### config.mk
export PLATFORM = asap7
export DESIGN_NAME = midi_message_decoder
export DESIGN_NICKNAME = d
export VERILOG_FILES = /design/src/rtl/midi_message_decoder_pkg.sv /design/src/rtl/midi_message_decoder_event_reg.sv /design/src/rtl/midi_message_decoder.sv
export SDC_FILE = /design/constraint.sdc
export NUM_CORES = 1
export LEC_CHECK = 0
export ABC_AREA = 0
export BUFFER_PORTS_ARGS = -buffer_cell BUFx2_ASAP7_75t_R
export CAP_MARGIN = 40
export CORE_MARGIN = 3
export CORE_UTILIZATION = 30
export CORNER = TC
export CTS_CLUSTER_DIAMETER = 30
export DETAILED_ROUTE_END_ITERATION = 8
export PLACE_DENSITY_LB_ADDON = 0.08
export SLEW_MARGIN = 15
export SYNTH_ARGS = -nofsm -noshare
export SYNTH_HDL_FRONTEND = slang
export SYNTH_SLANG_ARGS = --single-unit
export TNS_END_PERCENT = 20
### constraint.sdc
# times in ps, capacitances in fF
create_clock -name clk -period 260 [get_ports clk]
set_clock_uncertainty 10 [all_clocks]
set_input_delay 52 -clock clk [delete_from_list [all_inputs] [get_ports clk]]
set_output_delay 52 -clock clk [all_outputs]
set_load 10 [all_outputs]
### src/rtl/midi_message_decoder_pkg.sv
// Shared MIDI constants, event types and the parser state encoding used by
// the decoder and its output register.
package MIDI;

  localparam logic [3:0] STATUS_NOTE_OFF      = 4'h8;
  localparam logic [3:0] STATUS_NOTE_ON       = 4'h9;
  localparam logic [3:0] STATUS_CC            = 4'hB;
  localparam logic [3:0] STATUS_PROGRAM       = 4'hC;
  localparam logic [3:0] STATUS_CHAN_PRESSURE = 4'hD;
  localparam logic [7:0] SYSEX_START          = 8'hF0;
  localparam logic [7:0] REALTIME_MIN         = 8'hF8;

  typedef logic [6:0] note_t;

  typedef enum logic {
    NOTE_OFF = 1'b0,
    NOTE_ON  = 1'b1
  } note_status_t;

  typedef enum logic [6:0] {
    CTRL_21 = 7'd21,
    CTRL_22 = 7'd22,
    CTRL_24 = 7'd24,
    CTRL_25 = 7'd25,
    CTRL_26 = 7'd26,
    CTRL_27 = 7'd27,
    CTRL_28 = 7'd28
  } controller_t;

  typedef struct packed {
    note_status_t status;
    note_t        note_number;
    note_t        velocity;
  } note_change_t;

  typedef struct packed {
    note_t controller_number;
    note_t value;
  } control_change_t;

  typedef struct packed {
    logic            is_cc;
    logic [3:0]      channel;
    note_change_t    note;
    control_change_t cc;
  } midi_event_t;

  typedef enum logic [1:0] {
    IDLE,
    WAIT_D1,
    WAIT_D2,
    SYSEX
  } decoder_state_t;

  function automatic logic is_known_controller(input note_t number);
    return number inside {7'd21, 7'd22, [7'd24:7'd28]};
  endfunction

endpackage

### src/rtl/midi_message_decoder_event_reg.sv
// One-entry valid/ready output register; a new event that finds it full and
// not being drained is dropped and flagged in a sticky overflow bit.
module midi_event_reg
  import MIDI::*;
(
  input  logic        clk,
  input  logic        rst_n,
  input  logic        load_valid,
  input  midi_event_t load_event,
  input  logic        out_ready,
  input  logic        clear_overflow,
  output logic        out_valid,
  output midi_event_t out_event,
  output logic        overflow
);

  // A drain and a load on the same edge replace the held event without loss.
  always_ff @(posedge clk) begin
    if (!rst_n) begin
      out_valid <= 1'b0;
      out_event <= '0;
      overflow  <= 1'b0;
    end else begin
      if (load_valid && (!out_valid || out_ready)) begin
        out_valid <= 1'b1;
        out_event <= load_event;
      end else if (out_valid && out_ready) begin
        out_valid <= 1'b0;
      end
      if (clear_overflow) begin
        overflow <= 1'b0;
      end else if (load_valid && out_valid && !out_ready) begin
        overflow <= 1'b1;
      end
    end
  end

endmodule

### src/rtl/midi_message_decoder.sv
// MIDI byte-stream parser: tracks running status, skips real-time and SysEx
// traffic, and turns complete note/CC messages into output events.
module midi_message_decoder
  import MIDI::*;
#(
  parameter logic [15:0] CHANNEL_MASK = 16'hFFFF,
  parameter bit          CC_FILTER_EN = 1'b1,
  parameter int          NOTE_OFFSET  = 0
) (
  input  logic            clk,
  input  logic            rst_n,
  input  logic            byte_valid,
  input  logic [7:0]      byte_data,
  output logic            out_valid,
  input  logic            out_ready,
  output logic            out_is_cc,
  output logic [3:0]      out_channel,
  output note_change_t    note_change,
  output control_change_t control_change,
  output logic            overflow,
  input  logic            clear_overflow
);

  localparam note_t OFFSET = note_t'(NOTE_OFFSET);

  decoder_state_t state;
  logic [3:0]     rs_type;
  logic [3:0]     rs_channel;
  note_t          d1;

  logic           complete;
  logic           emit;
  midi_event_t    new_event;
  midi_event_t    held_event;

  // The event is built from the byte being strobed so it lands one edge later.
  always_comb begin
    new_event = '0;
    emit      = 1'b0;
    complete  = byte_valid && !byte_data[7] && (state == WAIT_D2);
    new_event.channel = rs_channel;
    case (rs_type)
      STATUS_NOTE_ON, STATUS_NOTE_OFF: begin
        new_event.note.status      = (rs_type == STATUS_NOTE_ON && byte_data[6:0] != 7'd0)
                                     ? NOTE_ON : NOTE_OFF;
        new_event.note.note_number = d1 + OFFSET;
        new_event.note.velocity    = byte_data[6:0];
        emit = complete && CHANNEL_MASK[rs_channel];
      end
      STATUS_CC: begin
        new_event.is_cc = 1'b1;
        new_event.cc    = '{controller_number: d1, value: byte_data[6:0]};
        emit = complete && CHANNEL_MASK[rs_channel] &&
               (!CC_FILTER_EN || is_known_controller(d1));
      end
      default: ;
    endcase
  end

  always_ff @(posedge clk) begin
    if (!rst_n) begin
      state      <= IDLE;
      rs_type    <= 4'h0;
      rs_channel <= 4'h0;
      d1         <= '0;
    end else if (byte_valid) begin
      if (byte_data >= REALTIME_MIN) begin
        state <= state;
      end else if (byte_data == SYSEX_START) begin
        state <= SYSEX;
      end else if (byte_data[7:4] == 4'hF) begin
        state <= IDLE;
      end else if (byte_data[7]) begin
        rs_type    <= byte_data[7:4];
        rs_channel <= byte_data[3:0];
        state      <= WAIT_D1;
      end else begin
        case (state)
          WAIT_D1: begin
            d1    <= byte_data[6:0];
            state <= (rs_type == STATUS_PROGRAM || rs_type == STATUS_CHAN_PRESSURE)
                     ? WAIT_D1 : WAIT_D2;
          end
          WAIT_D2: state <= WAIT_D1;
          default: state <= state;
        endcase
      end
    end
  end

  midi_event_reg u_event_reg (
    .clk            (clk),
    .rst_n          (rst_n),
    .load_valid     (emit),
    .load_event     (new_event),
    .out_ready      (out_ready),
    .clear_overflow (clear_overflow),
    .out_valid      (out_valid),
    .out_event      (held_event),
    .overflow       (overflow)
  );

  assign out_is_cc      = held_event.is_cc;
  assign out_channel    = held_event.channel;
  assign note_change    = held_event.note;
  assign control_change = held_event.cc;

endmodule

### asap7_excerpts/config.mk
# Some lines of asap7/config.mk
# A value set with ?= is a default, which the design's own settings replace.
export DONT_USE_CELLS          = *x1p*_ASAP7* *xp*_ASAP7*
export DONT_USE_CELLS          += SDF* ICG*
export IO_PLACER_H             ?= M4
export IO_PLACER_V             ?= M5
export MIN_ROUTING_LAYER       ?= M2
export MIN_CLK_ROUTING_LAYER   ?= M4
export MAX_ROUTING_LAYER       ?= M7
### asap7_excerpts/tech.lef
# Some lines of asap7/lef/asap7_tech_1x_201209.lef
LAYER M2
  TYPE ROUTING ;
  DIRECTION HORIZONTAL ;
  WIDTH 0.018 ;
  PITCH 0.045 0.036 ;
END M2
LAYER M3
  TYPE ROUTING ;
  DIRECTION VERTICAL ;
  PITCH 0.036 ;
  WIDTH 0.018 ;
END M3
LAYER M4
  TYPE ROUTING ;
  DIRECTION HORIZONTAL ;
  PITCH 0.048 ;
  WIDTH 0.024 ;
END M4
LAYER M5
  TYPE ROUTING ;
  DIRECTION VERTICAL ;
  PITCH 0.048 ;
  WIDTH 0.024 ;
END M5
LAYER M6
  TYPE ROUTING ;
  DIRECTION HORIZONTAL ;
  PITCH 0.064 ;
  WIDTH 0.032 ;
END M6
LAYER M7
  TYPE ROUTING ;
  DIRECTION VERTICAL ;
  PITCH 0.064 ;
  WIDTH 0.032 ;
  TYPE ROUTING ;
  DIRECTION VERTICAL ;
END M7
# Some lines of asap7/lef/asap7sc7p5t_28_R_1x_220121a.lef
SITE asap7sc7p5t
  CLASS CORE ;
  SIZE 0.054 BY 0.270 ;
END asap7sc7p5t
### asap7_excerpts/setRC.tcl
# Some lines of asap7/setRC.tcl
# kohm/um and fF/um, for estimates until the routed wires are extracted.
set_layer_rc -layer M2 -resistance 4.62311E-02 -capacitance 1.84542E-01
set_layer_rc -layer M3 -resistance 3.63251E-02 -capacitance 1.53955E-01
set_layer_rc -layer M4 -resistance 2.03083E-02 -capacitance 1.89434E-01
set_layer_rc -layer M5 -resistance 1.93005E-02 -capacitance 1.71593E-01
set_layer_rc -layer M6 -resistance 1.18619E-02 -capacitance 1.76146E-01
set_layer_rc -layer M7 -resistance 1.25311E-02 -capacitance 1.47030E-01
set_wire_rc -signal -resistance 3.23151E-02 -capacitance 1.73323E-01
set_wire_rc -clock -resistance 5.13971E-02 -capacitance 1.44549E-01
### asap7_excerpts/cells.lib
/* An excerpt, not the whole library; the values are those that the flow read. Cells: for some kinds
   of gate, the type with the most instances after synthesis (run 1). It also covers part of the
   worst setup path after layout (run 1). Some of that path's arcs have their delay table, with only
   the index points near the path's slews and loads. Of an arc's conditions, only those that set its
   delay on the path are kept. Units and nominal conditions, the same in each file, are given once.
   Other cells, attributes and tables are omitted. */
/* asap7/lib/NLDM/asap7sc7p5t_AO_RVT_TT_nldm_211120.lib.gz */
library (asap7sc7p5t_AO_RVT_TT_nldm_211120) {
  delay_model : table_lookup;
  capacitive_load_unit (1,ff);
  leakage_power_unit : "1pW";
  time_unit : "1ps";
  voltage_unit : "1V";
  nom_temperature : 25;
  nom_voltage : 0.7;
  operating_conditions (PVT_0P7V_25C) {
    process : 1;
    temperature : 25;
    voltage : 0.7;
  }
  lu_table_template (delay_template_7x7_x1) {
    variable_1 : input_net_transition;
    variable_2 : total_output_net_capacitance;
  }
  cell (AO21x1_ASAP7_75t_R) {
    area : 0.08748;
    leakage_power () {
      value : 121.333;
    }
    pin (Y) {
      direction : output;
      function : "(A1 * A2) + (B)";
      max_capacitance : 46.08;
      timing () {
        related_pin : "A2";
        timing_sense : positive_unate;
        timing_type : combinational;
        cell_fall (delay_template_7x7_x1) {
          index_1 ("10, 20");
          index_2 ("0.72, 1.44");
          values ( \
            "20.3209, 23.341", \
            "23.3386, 26.3504" \
          );
        }
      }
    }
    pin (A1) {
      direction : input;
      capacitance : 0.556025;
    }
    pin (A2) {
      direction : input;
      capacitance : 0.57002;
    }
    pin (B) {
      direction : input;
      capacitance : 0.570737;
    }
  }
}
/* asap7/lib/NLDM/asap7sc7p5t_INVBUF_RVT_TT_nldm_220122.lib.gz */
library (asap7sc7p5t_INVBUF_RVT_TT_nldm_211120) {
  cell (INVx1_ASAP7_75t_R) {
    area : 0.04374;
    leakage_power () {
      value : 51.1588;
    }
    pin (Y) {
      direction : output;
      function : "!A";
      max_capacitance : 46.08;
    }
    pin (A) {
      direction : input;
      capacitance : 0.619928;
    }
  }
}
/* asap7/lib/NLDM/asap7sc7p5t_OA_RVT_TT_nldm_211120.lib.gz */
library (asap7sc7p5t_OA_RVT_TT_nldm_211120) {
  lu_table_template (delay_template_7x7_x1) {
    variable_1 : input_net_transition;
    variable_2 : total_output_net_capacitance;
  }
  cell (OA211x2_ASAP7_75t_R) {
    area : 0.11664;
    pin (Y) {
      direction : output;
      function : "(A1 * B * C) + (A2 * B * C)";
      max_capacitance : 92.16;
      timing () {
        related_pin : "B";
        timing_sense : positive_unate;
        timing_type : combinational;
        when : "(A1 * A2 * C)";
        cell_fall (delay_template_7x7_x1) {
          index_1 ("5, 10, 20");
          index_2 ("1.44, 2.88");
          values ( \
            "35.09, 39.0991", \
            "36.8354, 40.8781", \
            "40.1358, 44.159" \
          );
        }
      }
    }
    pin (A1) {
      direction : input;
      capacitance : 0.488092;
    }
    pin (A2) {
      direction : input;
      capacitance : 0.516908;
    }
    pin (B) {
      direction : input;
      capacitance : 0.393812;
    }
    pin (C) {
      direction : input;
      capacitance : 0.404454;
    }
  }
}
/* asap7/lib/NLDM/asap7sc7p5t_SEQ_RVT_TT_nldm_220123.lib */
library (asap7sc7p5t_SEQ_RVT_TT_nldm_220123) {
  lu_table_template (delay_template_7x7) {
    variable_1 : input_net_transition;
    variable_2 : total_output_net_capacitance;
  }
  cell (DFFHQNx1_ASAP7_75t_R) {
    area : 0.2916;
    leakage_power () {
      value : 229.737;
    }
    pin (QN) {
      direction : output;
      function : "IQN";
      max_capacitance : 46.08;
      timing () {
        related_pin : "CLK";
        timing_sense : non_unate;
        timing_type : rising_edge;
        cell_rise (delay_template_7x7) {
          index_1 ("10, 20, 40");
          index_2 ("2.88, 5.76, 11.52");
          values ( \
            "61.4278, 74.7336, 98.3684", \
            "64.6866, 77.9935, 101.628", \
            "70.0953, 83.3979, 107.046" \
          );
        }
      }
    }
    pin (CLK) {
      direction : input;
      capacitance : 0.474736;
    }
    pin (D) {
      direction : input;
      capacitance : 0.558822;
    }
    ff (IQN,IQNN) {
      clocked_on : "CLK";
      next_state : "!D";
    }
  }
}
/* asap7/lib/NLDM/asap7sc7p5t_SIMPLE_RVT_TT_nldm_211120.lib.gz */
library (asap7sc7p5t_SIMPLE_RVT_TT_nldm_211120) {
  lu_table_template (delay_template_7x7_x1) {
    variable_1 : input_net_transition;
    variable_2 : total_output_net_capacitance;
  }
  cell (AND4x1_ASAP7_75t_R) {
    area : 0.10206;
    leakage_power () {
      value : 92.1278;
    }
    pin (Y) {
      direction : output;
      function : "(A * B * C * D)";
      max_capacitance : 46.08;
    }
    pin (A) {
      direction : input;
      capacitance : 0.59462;
    }
    pin (B) {
      direction : input;
      capacitance : 0.552521;
    }
    pin (C) {
      direction : input;
      capacitance : 0.549304;
    }
    pin (D) {
      direction : input;
      capacitance : 0.567779;
    }
  }
  cell (NOR2x2_ASAP7_75t_R) {
    area : 0.1458;
    pin (Y) {
      direction : output;
      function : "(!A * !B)";
      max_capacitance : 92.16;
      timing () {
        related_pin : "B";
        timing_sense : negative_unate;
        timing_type : combinational;
        cell_fall (delay_template_7x7_x1) {
          index_1 ("40, 80");
          index_2 ("1.44, 2.88");
          values ( \
            "15.4181, 19.7415", \
            "20.3562, 26.1443" \
          );
        }
      }
    }
    pin (A) {
      direction : input;
      capacitance : 1.93079;
    }
    pin (B) {
      direction : input;
      capacitance : 2.05083;
    }
  }
  cell (OR5x1_ASAP7_75t_R) {
    area : 0.11664;
    pin (Y) {
      direction : output;
      function : "(A) + (B) + (C) + (D) + (E)";
      max_capacitance : 46.08;
      timing () {
        related_pin : "A";
        timing_sense : positive_unate;
        timing_type : combinational;
        cell_fall (delay_template_7x7_x1) {
          index_1 ("5, 10, 20, 40");
          index_2 ("0.72, 1.44");
          values ( \
            "36.8071, 41.353", \
            "37.5952, 42.1319", \
            "39.6662, 44.2094", \
            "45.0645, 49.4377" \
          );
        }
      }
    }
    pin (A) {
      direction : input;
      capacitance : 0.516661;
    }
    pin (B) {
      direction : input;
      capacitance : 0.469667;
    }
    pin (C) {
      direction : input;
      capacitance : 0.468006;
    }
    pin (D) {
      direction : input;
      capacitance : 0.468636;
    }
    pin (E) {
      direction : input;
      capacitance : 0.505944;
    }
  }
}
; ---- Yosys cells after proc, flatten, opt, wreduce, memory -nomap -nowiden
; Memory sizes are Yosys's and may differ from the RTL's. A register that Yosys moved wholly into a read port is not among the register bits.
; Index checks and enable logic that the tools add are counted.
[totals]
elab_cells = 73
romBits = 16
output_inout_bits = 36
ff_bits = 53
mem_count = 1
ram_bits = 0
latchBits = 0
inputBits = 13
[memory_table]
columns = memory, words, width, read_ports, rd_clocked_by_memory_dff, write_ports, line_no
row1 = (name not given), 16, 1, 1, 1, 0, midi_message_decoder.sv:53  ; emit = complete && CHANNEL_MASK[rs_channel] &&
[classes]
mux = 15
n_div = 0
addsub = 0
n_eq_ne = 11
multipliers = 0
n_reduce_logical = 24
order_cmp = 4
shifts = 0
n_bitwise = 5
[ops]
columns = op, n
row1 = $eq A4 B4 Y1 const B, 6
row2 = $mux W15, 1
row3 = $eq A7 B5 Y1 const B, 2
row4 = $mux W14, 1
row5 = $logic_and A1 B1 Y1, 10
row6 = $eq A8 B8 Y1 const B, 1
row7 = $ge A8 B8 Y1 const B, 1
row8 = $mux W2, 4
row9 = $mux W4, 2
row10 = $ge A7 B5 Y1 const B, 1
row11 = $le A7 B5 Y1 const B, 1
row12 = $reduce_bool A7 Y1, 1
row13 = $reduce_and A6 Y1, 1
row14 = $lt A4 B5 Y1 const B, 1
row15 = $mux W1, 5
row16 = $not A1 Y1, 5
row17 = $reduce_and A5 Y1, 1
row18 = $reduce_bool A5 Y1, 1
row19 = $pmux W2 S2, 1
row20 = $reduce_or A2 Y1, 2
row21 = $logic_not A1 Y1, 3
row22 = $reduce_and A3 Y1, 1
row23 = $reduce_bool A3 Y1, 1
row24 = $eq A2 B1 Y1 const B, 1
row25 = other kinds (4), 5

; ---- Depth between registers and ports, before layout
; Gate-level depths: netlist (run 1).
[logic_depth]
word_depth = 8
mapped_depth = 7
depth_no_buf = 5

; ---- Hierarchy
; A second synthesis (run 1) with hierarchy kept.
[unflattened]
cells_unflattened = 284
area_unflattened_um2 = 35.794
[modules_own_cells]
columns = mod, cells_each, seq_area_each_um2, n_inst, area_each_um2
row1 = midi_event_reg, 157, 10.498, 1, 20.835
row2 = midi_message_decoder, 127, 4.957, 1, 14.959

; ---- Least setup slack after synthesis (run 1)
; No wires, ideal clock.
[synth_path]
path_type = flip-flop to flip-flop
start = register u_event_reg.out_valid
end = register u_event_reg.out_event[10] (netlist name)
arrival_time_ps = 253.3
setup_slack_ps = -22.9
required_ps = 230.5
period_less_slack_ps = 282.9
n_path_buf = 1
path_stages_with_launch = 7
setup_ps = 19.5
cell_sequence = DFFHQNx1 -> OR2x4 -> AND5x1 -> NAND2x1 -> BUFx2 -> AND4x2 -> AO21x1
[synth_between]
elab_chain_cells = 3
[synth_lines]
columns = element, line_no
row1 = from (decl), midi_message_decoder_event_reg.sv:12  ; output logic out_valid,
row2 = from (signal assigned), midi_message_decoder_event_reg.sv:20  ; out_valid <= 1'b0;
row3 = from (signal assigned), midi_message_decoder_event_reg.sv:25  ; out_valid <= 1'b1;
row4 = from (signal assigned), midi_message_decoder_event_reg.sv:28  ; out_valid <= 1'b0;
row5 = $logic_not A1 Y1, midi_message_decoder_event_reg.sv:24  ; if (load_valid && (!out_valid || out_ready)) begin
row6 = $logic_or A1 B1 Y1, midi_message_decoder_event_reg.sv:24
row7 = $logic_and A1 B1 Y1, midi_message_decoder_event_reg.sv:24
row8 = to (signal assigned), midi_message_decoder_event_reg.sv:26  ; out_event <= load_event;
row9 = to (decl), midi_message_decoder_event_reg.sv:13  ; output midi_event_t out_event,
; Every way passes these cells.
; A chain may end at the register's enable or synchronous reset.

; ---- Worst setup path in the final report (run 1)
[layout_path]
start = register u_event_reg.out_valid
end = register u_event_reg.out_event[29] (netlist name)
; The elaborated chain is that of the path after synthesis.

; ---- Use of the excerpt's cells after synthesis (run 1)
[synth_cells_by_type]
columns = cell, n, total_area_um2
row1 = INVx1, 58, 2.537
row2 = DFFHQNx1, 53, 15.455
row3 = AO21x1, 29, 2.537
row4 = AND4x1, 24, 2.449
row5 = OA211x2, 23, 2.683
row6 = NOR2x2, 1, 0.146
row7 = OR5x1, 1, 0.117
row8 = other types (21), 106, 9.871
row9 = total, 295, 35.794

; ---- Slew, load and delay along the final worst setup path (run 1)
; Extracted parasitics: loads include the wires, and delays are computed at the effective capacitance, not at the whole load.
[layout_path_start]
path_type = flip-flop to flip-flop
launch_clock_arrival_ps = 58.7
[layout_path_arcs]
columns = cell, arc, edges, input_wire_delay_ps, input_transition_ps, fanout, load_cap_fF, cell_delay_ps, t_out_ps
row1 = DFFHQNx1, CLK -> QN, rise -> rise, 0.0, 27.7, 3, 3.48, 69.4, 128.1
row2 = NOR2x2, B -> Y, rise -> fall, 0.3, 42.9, 3, 1.78, 16.8, 145.2
row3 = OR5x1, A -> Y, fall -> fall, 0.2, 17.0, 1, 0.90, 40.2, 185.5
row4 = OR5x2, A -> Y, fall -> fall, 0.1, 17.4, 6, 6.80, 64.7, 250.3
row5 = BUFx6f, A -> Y, fall -> fall, 1.1, 41.4, 5, 4.13, 28.3, 279.7
row6 = AO21x1, A2 -> Y, fall -> fall, 0.6, 11.2, 1, 0.43, 19.5, 299.7
row7 = OA211x2, B -> Y, fall -> fall, 0.0, 8.0, 1, 0.66, 33.9, 333.7
[layout_capture]
arrival_time_ps = 333.7
required_ps = 305.9
setup_slack_ps = -27.8

==> results.json, run 1 <==
{
  "outcome": "complete, but fails checks",
  "violations": "negative setup slack",
  "finish.net_count": 384,
  "fin_cells": 450,
  "slowest_stage": "DFFHQNx1",
  "hp-class": "in2reg",
  "port_buffers": 48,
  "clock-root-buffer": "BUFx4",
  "htree_levels": 2,
  "critPathRequiredTime_ps": 306,
  "critPathLaunchType": "flip-flop",
  "yosysTopAreaCell": "DFFHQNx1",
  "synth.area.top_cells": "DFFHQNx1 (43%), OA211x2 (7.5%), AO21x1 (7.1%)",
  "grt_max_degree": 23,
  "fin_util": 0.393,
  "core-area_um2": 114,
  "syn_inst": 295,
  "cts_buffers": 5,
  "synth_area_per_cell_um2": 0.121,
  "cts_tree": "built",
  "post-route-min-period_ps": 288,
  "gp_congestion": 0.529,
  "rrSetupSlack_ps": -28,
  "setup_viol": 34,
  "wl_um": 897,
  "dp_worst_setup_slack_ps": -40.8,
  "dpl.hpwl_um": 677,
  "synth_nets": 308,
  "gr-total-overflow": 0,
  "crit_start": "u_event_reg.out_valid",
  "cts_max_path_buffers": 2,
  "path_clk_slew_ps": 28,
  "rows": 39,
  "post_drt_wl_per_cell_um": 1.99,
  "drt_pass1_iterations": 2,
  "drc_errors": 0,
  "regToRegStartpoint": "u_event_reg.out_valid",
  "wl_m3_um": 407,
  "fill_cells": 616,
  "synth-main-ff-cell": "DFFHQNx1",
  "ant_nets": 0,
  "worstReg2RegEnd": "u_event_reg.out_event[29]",
  "power.leakage_nw": 46.3,
  "rsz0062_at_grt": "yes",
  "die_h_um": 16.9,
  "layout-drive-gt1-share": 0.401,
  "slew_viol_final": 0,
  "power_mw": 0.445,
  "worstSetupPathType": "reg2reg",
  "start_util": 0.313,
  "yosys.area.top_type_share": 0.432,
  "m2Wirelength_um": 374,
  "endpoint": "u_event_reg.out_event[29]",
  "crit_path_max_fanout": 6,
  "path_cells": "NOR2x2 > OR5x1 > OR5x2 > BUFx6f > AO21x1 > OA211x2",
  "clkLatencyLatePin_ps": 59,
  "synth_cell_types": 28,
  "ys_async_sr_fraction": 0,
  "setup_ws_ps": -27.8,
  "routed_via_density": 6.14,
  "track_usage": 0.0376,
  "drt_iter0_drc": 34,
  "vdd_drop_max_v": 0.00341,
  "hold_violations": 0,
  "synth_area_um2": 35.8,
  "grt_pass1_vias": 2498,
  "synth.yosys.seq_area_share": 0.432,
  "cp_data_arrival_time_ps": 334,
  "synth_seq_cells": 53,
  "cp-end-kind": "flip-flop",
  "p_per_area_nw_per_um2": 9930,
  "grt_pass1_wl_um": 1370,
  "cts_sinks": 53,
  "dieArea_um2": 286,
  "finalCritPeriodShare": 1.11,
  "pin_count": 49,
  "yosysWarnings": 1,
  "worst_path_largest_cell_delay_ps": 69,
  "area_growth_pct": 25.4,
  "dr_total_vias": 2765,
  "maxCapViolCount": 0,
  "reg2reg_depth": 6,
  "max_slew_margin": 0.789,
  "die_x_um": 16.9,
  "fmax_mhz": 3470,
  "diodes": 0,
  "worst_pin_slew_ps": 67.6,
  "wl_m4_um": 82,
  "dp_cells": 440
}
## stage by stage
step                hold slack, ps  setup TNS (ps)  area (µm²)
CTS                           15.8            -848        44.9
global placement              49.3            -900        43.7
finish                        17.4            -758        44.9
floorplan                     47.7            -434        35.8
detailed placement            49.3            -942        43.7
global route                  14.3           -1060        44.9
## synth_stat cells, types with 3 or more instances
cell      count
OA21x2        6
DFFHQNx1     53
BUFx2        16
OR4x1         4
AND4x1       24
AND3x1       23
AO21x1       29
OR3x1         3
OA211x2      23
INVx1        58
NAND2x1      21
BUFx6f        3
AND2x2       13
## cell type report
type / instances / area (µm²) / area share
inverters: 58 / 2.54 / 0.0565
clock buffers: 8 / 0.948 / 0.0211
multi-input cells: 164 / 16.2 / 0.361
repair buffers: 89 / 7.48 / 0.167
flip-flops and latches: 53 / 15.5 / 0.344
well taps: 78 / 2.27 / 0.0507
## cells in the final DEF (no fill, tap or decap)
| cell type | synthesis | final |
|---|---|---|
| OR2x2 | 1 | 1 |
| BUFx10 | 0 | 1 |
| BUFx2 | 16 | 49 |
| AO21x2 | 0 | 1 |
| BUFx4 | 0 | 5 |
| NOR2x1 | 1 | 1 |
| DFFHQNx1 | 53 | 53 |
| NAND2x1 | 21 | 21 |
| AOI21x1 | 2 | 2 |
| MAJx2 | 1 | 1 |
| OR3x1 | 3 | 3 |
| OR4x1 | 4 | 4 |
| XNOR2x2 | 1 | 1 |
| OR2x4 | 1 | 1 |
| BUFx3 | 2 | 33 |
| AO21x1 | 29 | 28 |
| AND3x1 | 23 | 23 |
| OR5x2 | 1 | 1 |
| INVx1 | 58 | 58 |
| OAI21x1 | 2 | 2 |
| AND5x1 | 2 | 2 |
| NAND2x2 | 1 | 2 |
| AND4x1 | 24 | 24 |
| OA211x2 | 23 | 23 |
| OR5x1 | 1 | 1 |
| AO221x1 | 1 | 1 |
| OA21x2 | 6 | 6 |
| NOR2x2 | 1 | 1 |
| AND2x2 | 13 | 13 |
| BUFx6f | 3 | 7 |
| AND4x2 | 1 | 1 |
| BUFx4f | 0 | 2 |
## how the worst min path moves through the flow
stage	start	to	cells after the start
after CTS	out_ready	u_event_reg.out_valid	3
final	out_ready	u_event_reg.out_valid	3
after floorplan	rs_type[3]	rs_type[3]	1
after global placement	u_event_reg.out_event[13]	u_event_reg.out_event[13]	2
after global routing	out_ready	u_event_reg.out_valid	3
after detailed placement	u_event_reg.out_event[13]	u_event_reg.out_event[13]	2
## registers in the layout, summed over array words and instances, names as in the netlist
register	cells
state	2
rs_type	4
u_event_reg.out_event	34
u_event_reg.overflow	1
u_event_reg.out_valid	1
rs_channel	4
d1	7
## cells by family (layout without fill, tap and decap cells)
group | Yosys count | in the layout | synth area share
fa+ha+maj | 1 | 1 | 0.00367
buf+inv | 79 | 155 | 0.121
simple gates | 98 | 99 | 0.259
flops | 53 | 53 | 0.432
compound gates | 63 | 63 | 0.180
xor+xnor | 1 | 1 | 0.00448
## power by group
part	internal (mW)	total [mW]	switching [mW]	leakage (nW)
Sequential	0.247	0.250	0.00331	11.7
Combinational	0.0257	0.0549	0.0291	33.5
Clock	0.0651	0.141	0.0756	1.18
Total	0.337	0.445	0.108	46.3
## worst max-delay path: cells and delay by family, from the launching register on
family	cells	cell delay (ps)
simple gates	3	122
flops	1	69
compound gates	2	53
buf+inv	1	28
## routing by layer
layer / up-vias / GRT usage / share of wire
M1: 1143 / - / -
M2: 1474 / 0.0844 / 0.42
M3: 116 / 0.0710 / 0.45
M4: 32 / 0.0168 / 0.091
M5: 0 / 0.0111 / 0.037
M6: 0 / 0 / 0
M7: - / 0 / 0
## what timing repair did
action / in CTS / in global routing
pin swaps: 5 / 1
setup buffers: 0 / 0
endpoints found under the setup margin: 34 / 34
hold buffers: 0 / 0
cloned: 2 / 0
resized for setup: 2 / 0
(Power assumes the default switching activity.)
==> run 2, diff against run 1 <==
- PLACE_DENSITY: unset -> 0.5
- PLACE_DENSITY_LB_ADDON: 0.08 -> unset
==> results.json, run 2 (synthesis results as in run 1) <==
{
  "largestRegisters": "u_event_reg.out_event (34), d1 (7)",
  "largest_reg_flops": 34,
  "critPathRequiredTime_ps": 306,
  "layout-drive-gt1-share": 0.401,
  "post-route-min-period_ps": 290,
  "vdd_drop_max_v": 0.00375,
  "crit_start": "u_event_reg.out_valid",
  "diodes": 0,
  "mostFrequentLayoutCell": "INVx1",
  "worst_pin_slew_ps": 55.4,
  "drt_iter0_drc": 57,
  "dp_worst_setup_slack_ps": -44.4,
  "wl_m3_um": 421,
  "grt_pass1_wl_um": 1410,
  "setup_viol": 34,
  "cp_data_arrival_time_ps": 336,
  "final_cell_mix": "INVx1 (58), DFFHQNx1 (53), BUFx2 (48)",
  "hold_violations": 0,
  "die_x_um": 16.9,
  "rows": 39,
  "core-area_um2": 114,
  "critPathLaunchType": "flip-flop",
  "dpl.hpwl_um": 684,
  "setup_ws_ps": -29.6,
  "slew_viol_final": 0,
  "power.leakage_nw": 47.9,
  "ctsHoldBuffers": 0,
  "htree_levels": 2,
  "track_usage": 0.0387,
  "dr_total_vias": 2786,
  "regToRegStartpoint": "u_event_reg.out_valid",
  "violations": "negative setup slack",
  "worstSetupPathType": "reg2reg",
  "gr-total-overflow": 0,
  "post_drt_wl_per_cell_um": 2.02,
  "finalCritPeriodShare": 1.11,
  "wl_m4_um": 87,
  "cts_buffers": 5,
  "pin_count": 49,
  "rsz0062_at_grt": "yes",
  "maxCapViolCount": 0,
  "finish.net_count": 384,
  "fin_util": 0.397,
  "gp_congestion": 0.534,
  "rrSetupSlack_ps": -30,
  "port_buffers": 48,
  "cts_sinks": 53,
  "path_clk_slew_ps": 30,
  "drc_errors": 0,
  "clkLatencyLatePin_ps": 60,
  "fmax_mhz": 3450,
  "cts_tree": "built",
  "hp-class": "in2reg",
  "drt_pass1_iterations": 2,
  "top_register": "u_event_reg.out_event",
  "cts_max_path_buffers": 2,
  "dieArea_um2": 286,
  "outcome": "complete, but fails checks",
  "wl_um": 911,
  "cp-end-kind": "flip-flop",
  "hp-start": "clear_overflow",
  "max_slew_margin": 0.827,
  "clock-root-buffer": "BUFx4",
  "area_growth_pct": 26.9,
  "p_per_area_nw_per_um2": 10800,
  "routed_via_density": 6.19,
  "ant_nets": 0,
  "grt_max_degree": 27,
  "start_util": 0.313,
  "die_h_um": 16.9,
  "crit_path_max_fanout": 6,
  "m2Wirelength_um": 368,
  "grt_pass1_vias": 2614,
  "fin_tns_setup_ps": -750
}
==> run 2: power by group <==
group | internal [mW] | switching (mW) | leakage [nW]
Combinational | 0.0247 | 0.0292 | 34.4
Clock | 0.105 | 0.0802 | 1.93
Sequential | 0.246 | 0.00335 | 11.7
==> run 2: final timing paths <==
path | end | cells past startpoint
worst min-delay path | u_event_reg.overflow | 3
worst max register to register | u_event_reg.out_event[29] | 6
worst max-delay path | u_event_reg.out_event[29] | 6
worst min register to register | u_event_reg.out_event[12] | 2
==> run 2: final cells by class <==
cell class	count	area, µm²
inverters	58	2.54
fillers	601	68.9
multi-input cells	164	16.2
clock buffers	8	1.36
repair buffers	89	7.61
well taps	78	2.27
flip-flops and latches	53	15.5
==> run 2: repair_timing <==
action	in CTS	in global routing
hold endpoints to repair	0	0
endpoints found under the setup margin	35	35
resized for setup	2	3
setup buffers	3	0
cloned	2	0
pin swaps	9	4
==> run 2: metal layers <==
layer	part of all wire	GRT usage
M5	0.036	0.0108
M4	0.095	0.0191
M6	0	0
M2	0.40	0.0858
M7	0	0
M3	0.46	0.0729
==> run 2: critical path, cell delays in order (launching register included) <==
cell,delay (ps)
DFFHQNx1,69
NOR2x2,16
OR5x1,41
OR5x2,66
BUFx6f,28
AO21x1,20
OA211x2,34
==> run 2: per-stage QoR <==
step / cell area, µm² / power, mW / instances / hold WS, ps
after floorplan: 35.8 / 0.294 / 295 / 47.7
after global placement: 43.4 / 0.314 / 437 / 49.4
after detailed placement: 43.4 / 0.314 / 437 / 49.5
after CTS: 45.3 / 0.492 / 450 / 16.3
after global routing: 45.4 / 0.502 / 450 / 14.8
final: 45.4 / 0.489 / 450 / 17.1
==> run 3, diff against run 2 <==
--- a/constraint.sdc
+++ b/constraint.sdc
@@ -4,3 +4,3 @@
 set_input_delay 52 -clock clk [delete_from_list [all_inputs] [get_ports clk]]
 set_output_delay 52 -clock clk [all_outputs]
-set_load 10 [all_outputs]
+set_load 5 [all_outputs]
==> results.json, run 3 (synthesis results as in run 1) <==
{
  "worstSetupPathType": "reg2reg",
  "wl_um": 910,
  "critPathRequiredTime_ps": 306,
  "setup_ws_ps": -30.5,
  "wl_m4_um": 85,
  "cts_sinks": 53,
  "switching_share": 0.228,
  "diodes": 0,
  "port_buffers": 48,
  "post-route-min-period_ps": 290,
  "grt_pass1_vias": 2618,
  "grt_max_degree": 27,
  "fin_cells": 450,
  "clkLatencyLatePin_ps": 59,
  "dp_worst_setup_slack_ps": -44.4,
  "finalCritPeriodShare": 1.12,
  "cp_top_family": "simple AND/OR/NAND/NOR gates",
  "worst_path_largest_cell_delay_ps": 69,
  "pwr-share-seq": 0.512,
  "outcome": "complete, but fails checks",
  "drc_errors": 0,
  "clock-root-buffer": "BUFx4",
  "max_slew_margin": 0.826,
  "dieArea_um2": 286,
  "drt_iter0_drc": 60,
  "path_cells": "NOR2x2 > OR5x1 > OR5x2 > BUFx6f > AO21x1 > OA211x2",
  "setup_viol": 34,
  "largestRegisters": "u_event_reg.out_event (34), d1 (7)",
  "mostFrequentLayoutCell": "INVx1",
  "final_cell_area_um2": 45.4,
  "crit_path_max_fanout": 6,
  "power_frac_comb": 0.109,
  "power.leakage_nw": 47.7,
  "wl_m3_um": 418,
  "p_per_area_nw_per_um2": 10800,
  "path_clk_slew_ps": 30,
  "die_x_um": 16.9,
  "die_h_um": 16.9,
  "rows": 39,
  "layout-drive-gt1-share": 0.401,
  "worst_pin_slew_ps": 55.8,
  "fin_util": 0.397,
  "slew_viol_final": 0,
  "crit_buf_inv": 1,
  "hp-class": "in2reg",
  "track_usage": 0.0387,
  "dp_cells": 437,
  "area_growth_pct": 26.7,
  "pwr-share-clk": 0.379,
  "drt_pass1_iterations": 3,
  "critPathLaunchType": "flip-flop",
  "gr-total-overflow": 0,
  "vdd_drop_max_v": 0.00373,
  "slowest_stage": "DFFHQNx1",
  "largest_reg_flops": 34,
  "final_cell_mix": "INVx1 (58), DFFHQNx1 (53), BUFx2 (48)",
  "rsz0062_at_grt": "yes",
  "cts_tree": "built",
  "pin_count": 49,
  "finish.net_count": 384,
  "power_mw": 0.488,
  "hold_violations": 0,
  "htree_levels": 2,
  "p_int_mw": 0.376,
  "gp_congestion": 0.534,
  "routed_via_density": 6.18,
  "cts_buffers": 5,
  "dr_total_vias": 2783,
  "dpl.hpwl_um": 684,
  "fmax_mhz": 3440,
  "ctsHoldBuffers": 0,
  "maxCapViolCount": 0,
  "grt_pass1_wl_um": 1410,
  "start_util": 0.313,
  "core-area_um2": 114,
  "placed_cell_area_um2": 43.4,
  "top_register": "u_event_reg.out_event",
  "cts_max_path_buffers": 2,
  "violations": "negative setup slack",
  "ant_nets": 0,
  "cp_data_arrival_time_ps": 337,
  "switchingPower_mw": 0.111,
  "cp-end-kind": "flip-flop",
  "m2Wirelength_um": 373,
  "post_drt_wl_per_cell_um": 2.02
}
-- run 3: path summary, 6_finish.rpt --
| path | startpoint | to | slack, ps | cells after the start |
|---|---|---|---|---|
| setup reg to reg | u_event_reg.out_valid | u_event_reg.out_event[29] | -30 | 6 |
| setup / recovery | u_event_reg.out_valid | u_event_reg.out_event[29] | -30 | 6 |
| hold reg to reg | u_event_reg.out_event[12] | u_event_reg.out_event[12] | 48 | 2 |
| hold / removal | clear_overflow | u_event_reg.overflow | 17 | 3 |
-- run 3: tightest hold or removal path, stage by stage --
cell and delay [ps]:
BUFx2 13, INVx1 5, OA211x2 33
-- run 3: power groups by stage --
stage / combinational, mW / clock, mW / sequential, mW
3_5_place_dp: 0.0528 / 0 / 0.261
2_1_floorplan: 0.0309 / 0 / 0.262
6_report: 0.0532 / 0.185 / 0.250
3_3_place_gp: 0.0526 / 0 / 0.260
4_1_cts: 0.0535 / 0.188 / 0.250
5_1_grt: 0.0562 / 0.195 / 0.250
-- run 3: stage by stage --
| step | setup TNS, ps | hold slack (ps) |
|---|---|---|
| 6_report | -792 | 17.2 |
| 3_5_place_dp | -1031 | 49.5 |
| 3_3_place_gp | -983 | 49.4 |
| 2_1_floorplan | -431 | 47.7 |
| 4_1_cts | -854 | 16.3 |
| 5_1_grt | -1019 | 14.8 |
-- run 3: layout make-up --
type | instances | area [µm²]
sequential | 53 | 15.5
inverter | 58 | 2.54
multi-input combinational | 164 | 16.2
timing repair buffer | 89 | 7.55
fill | 602 | 68.9
clock buffer | 8 | 1.36
tap | 78 | 2.27
-- run 3: what timing repair did --
action                     in CTS  in global routing
gates resized for setup         1                  2
setup endpoints to repair      34                 35
pin swaps                       9                  4
gates cloned                    2                  0
setup buffers                   3                  0
-- run 3: per-layer routing --
layer,vias up,part of all wire,global-route usage
M6,0,0,0
M3,110,0.46,0.0729
M7,-,0,0
M2,1498,0.41,0.0858
M5,0,0.036,0.0108
M4,32,0.093,0.0191
M1,1143,-,-
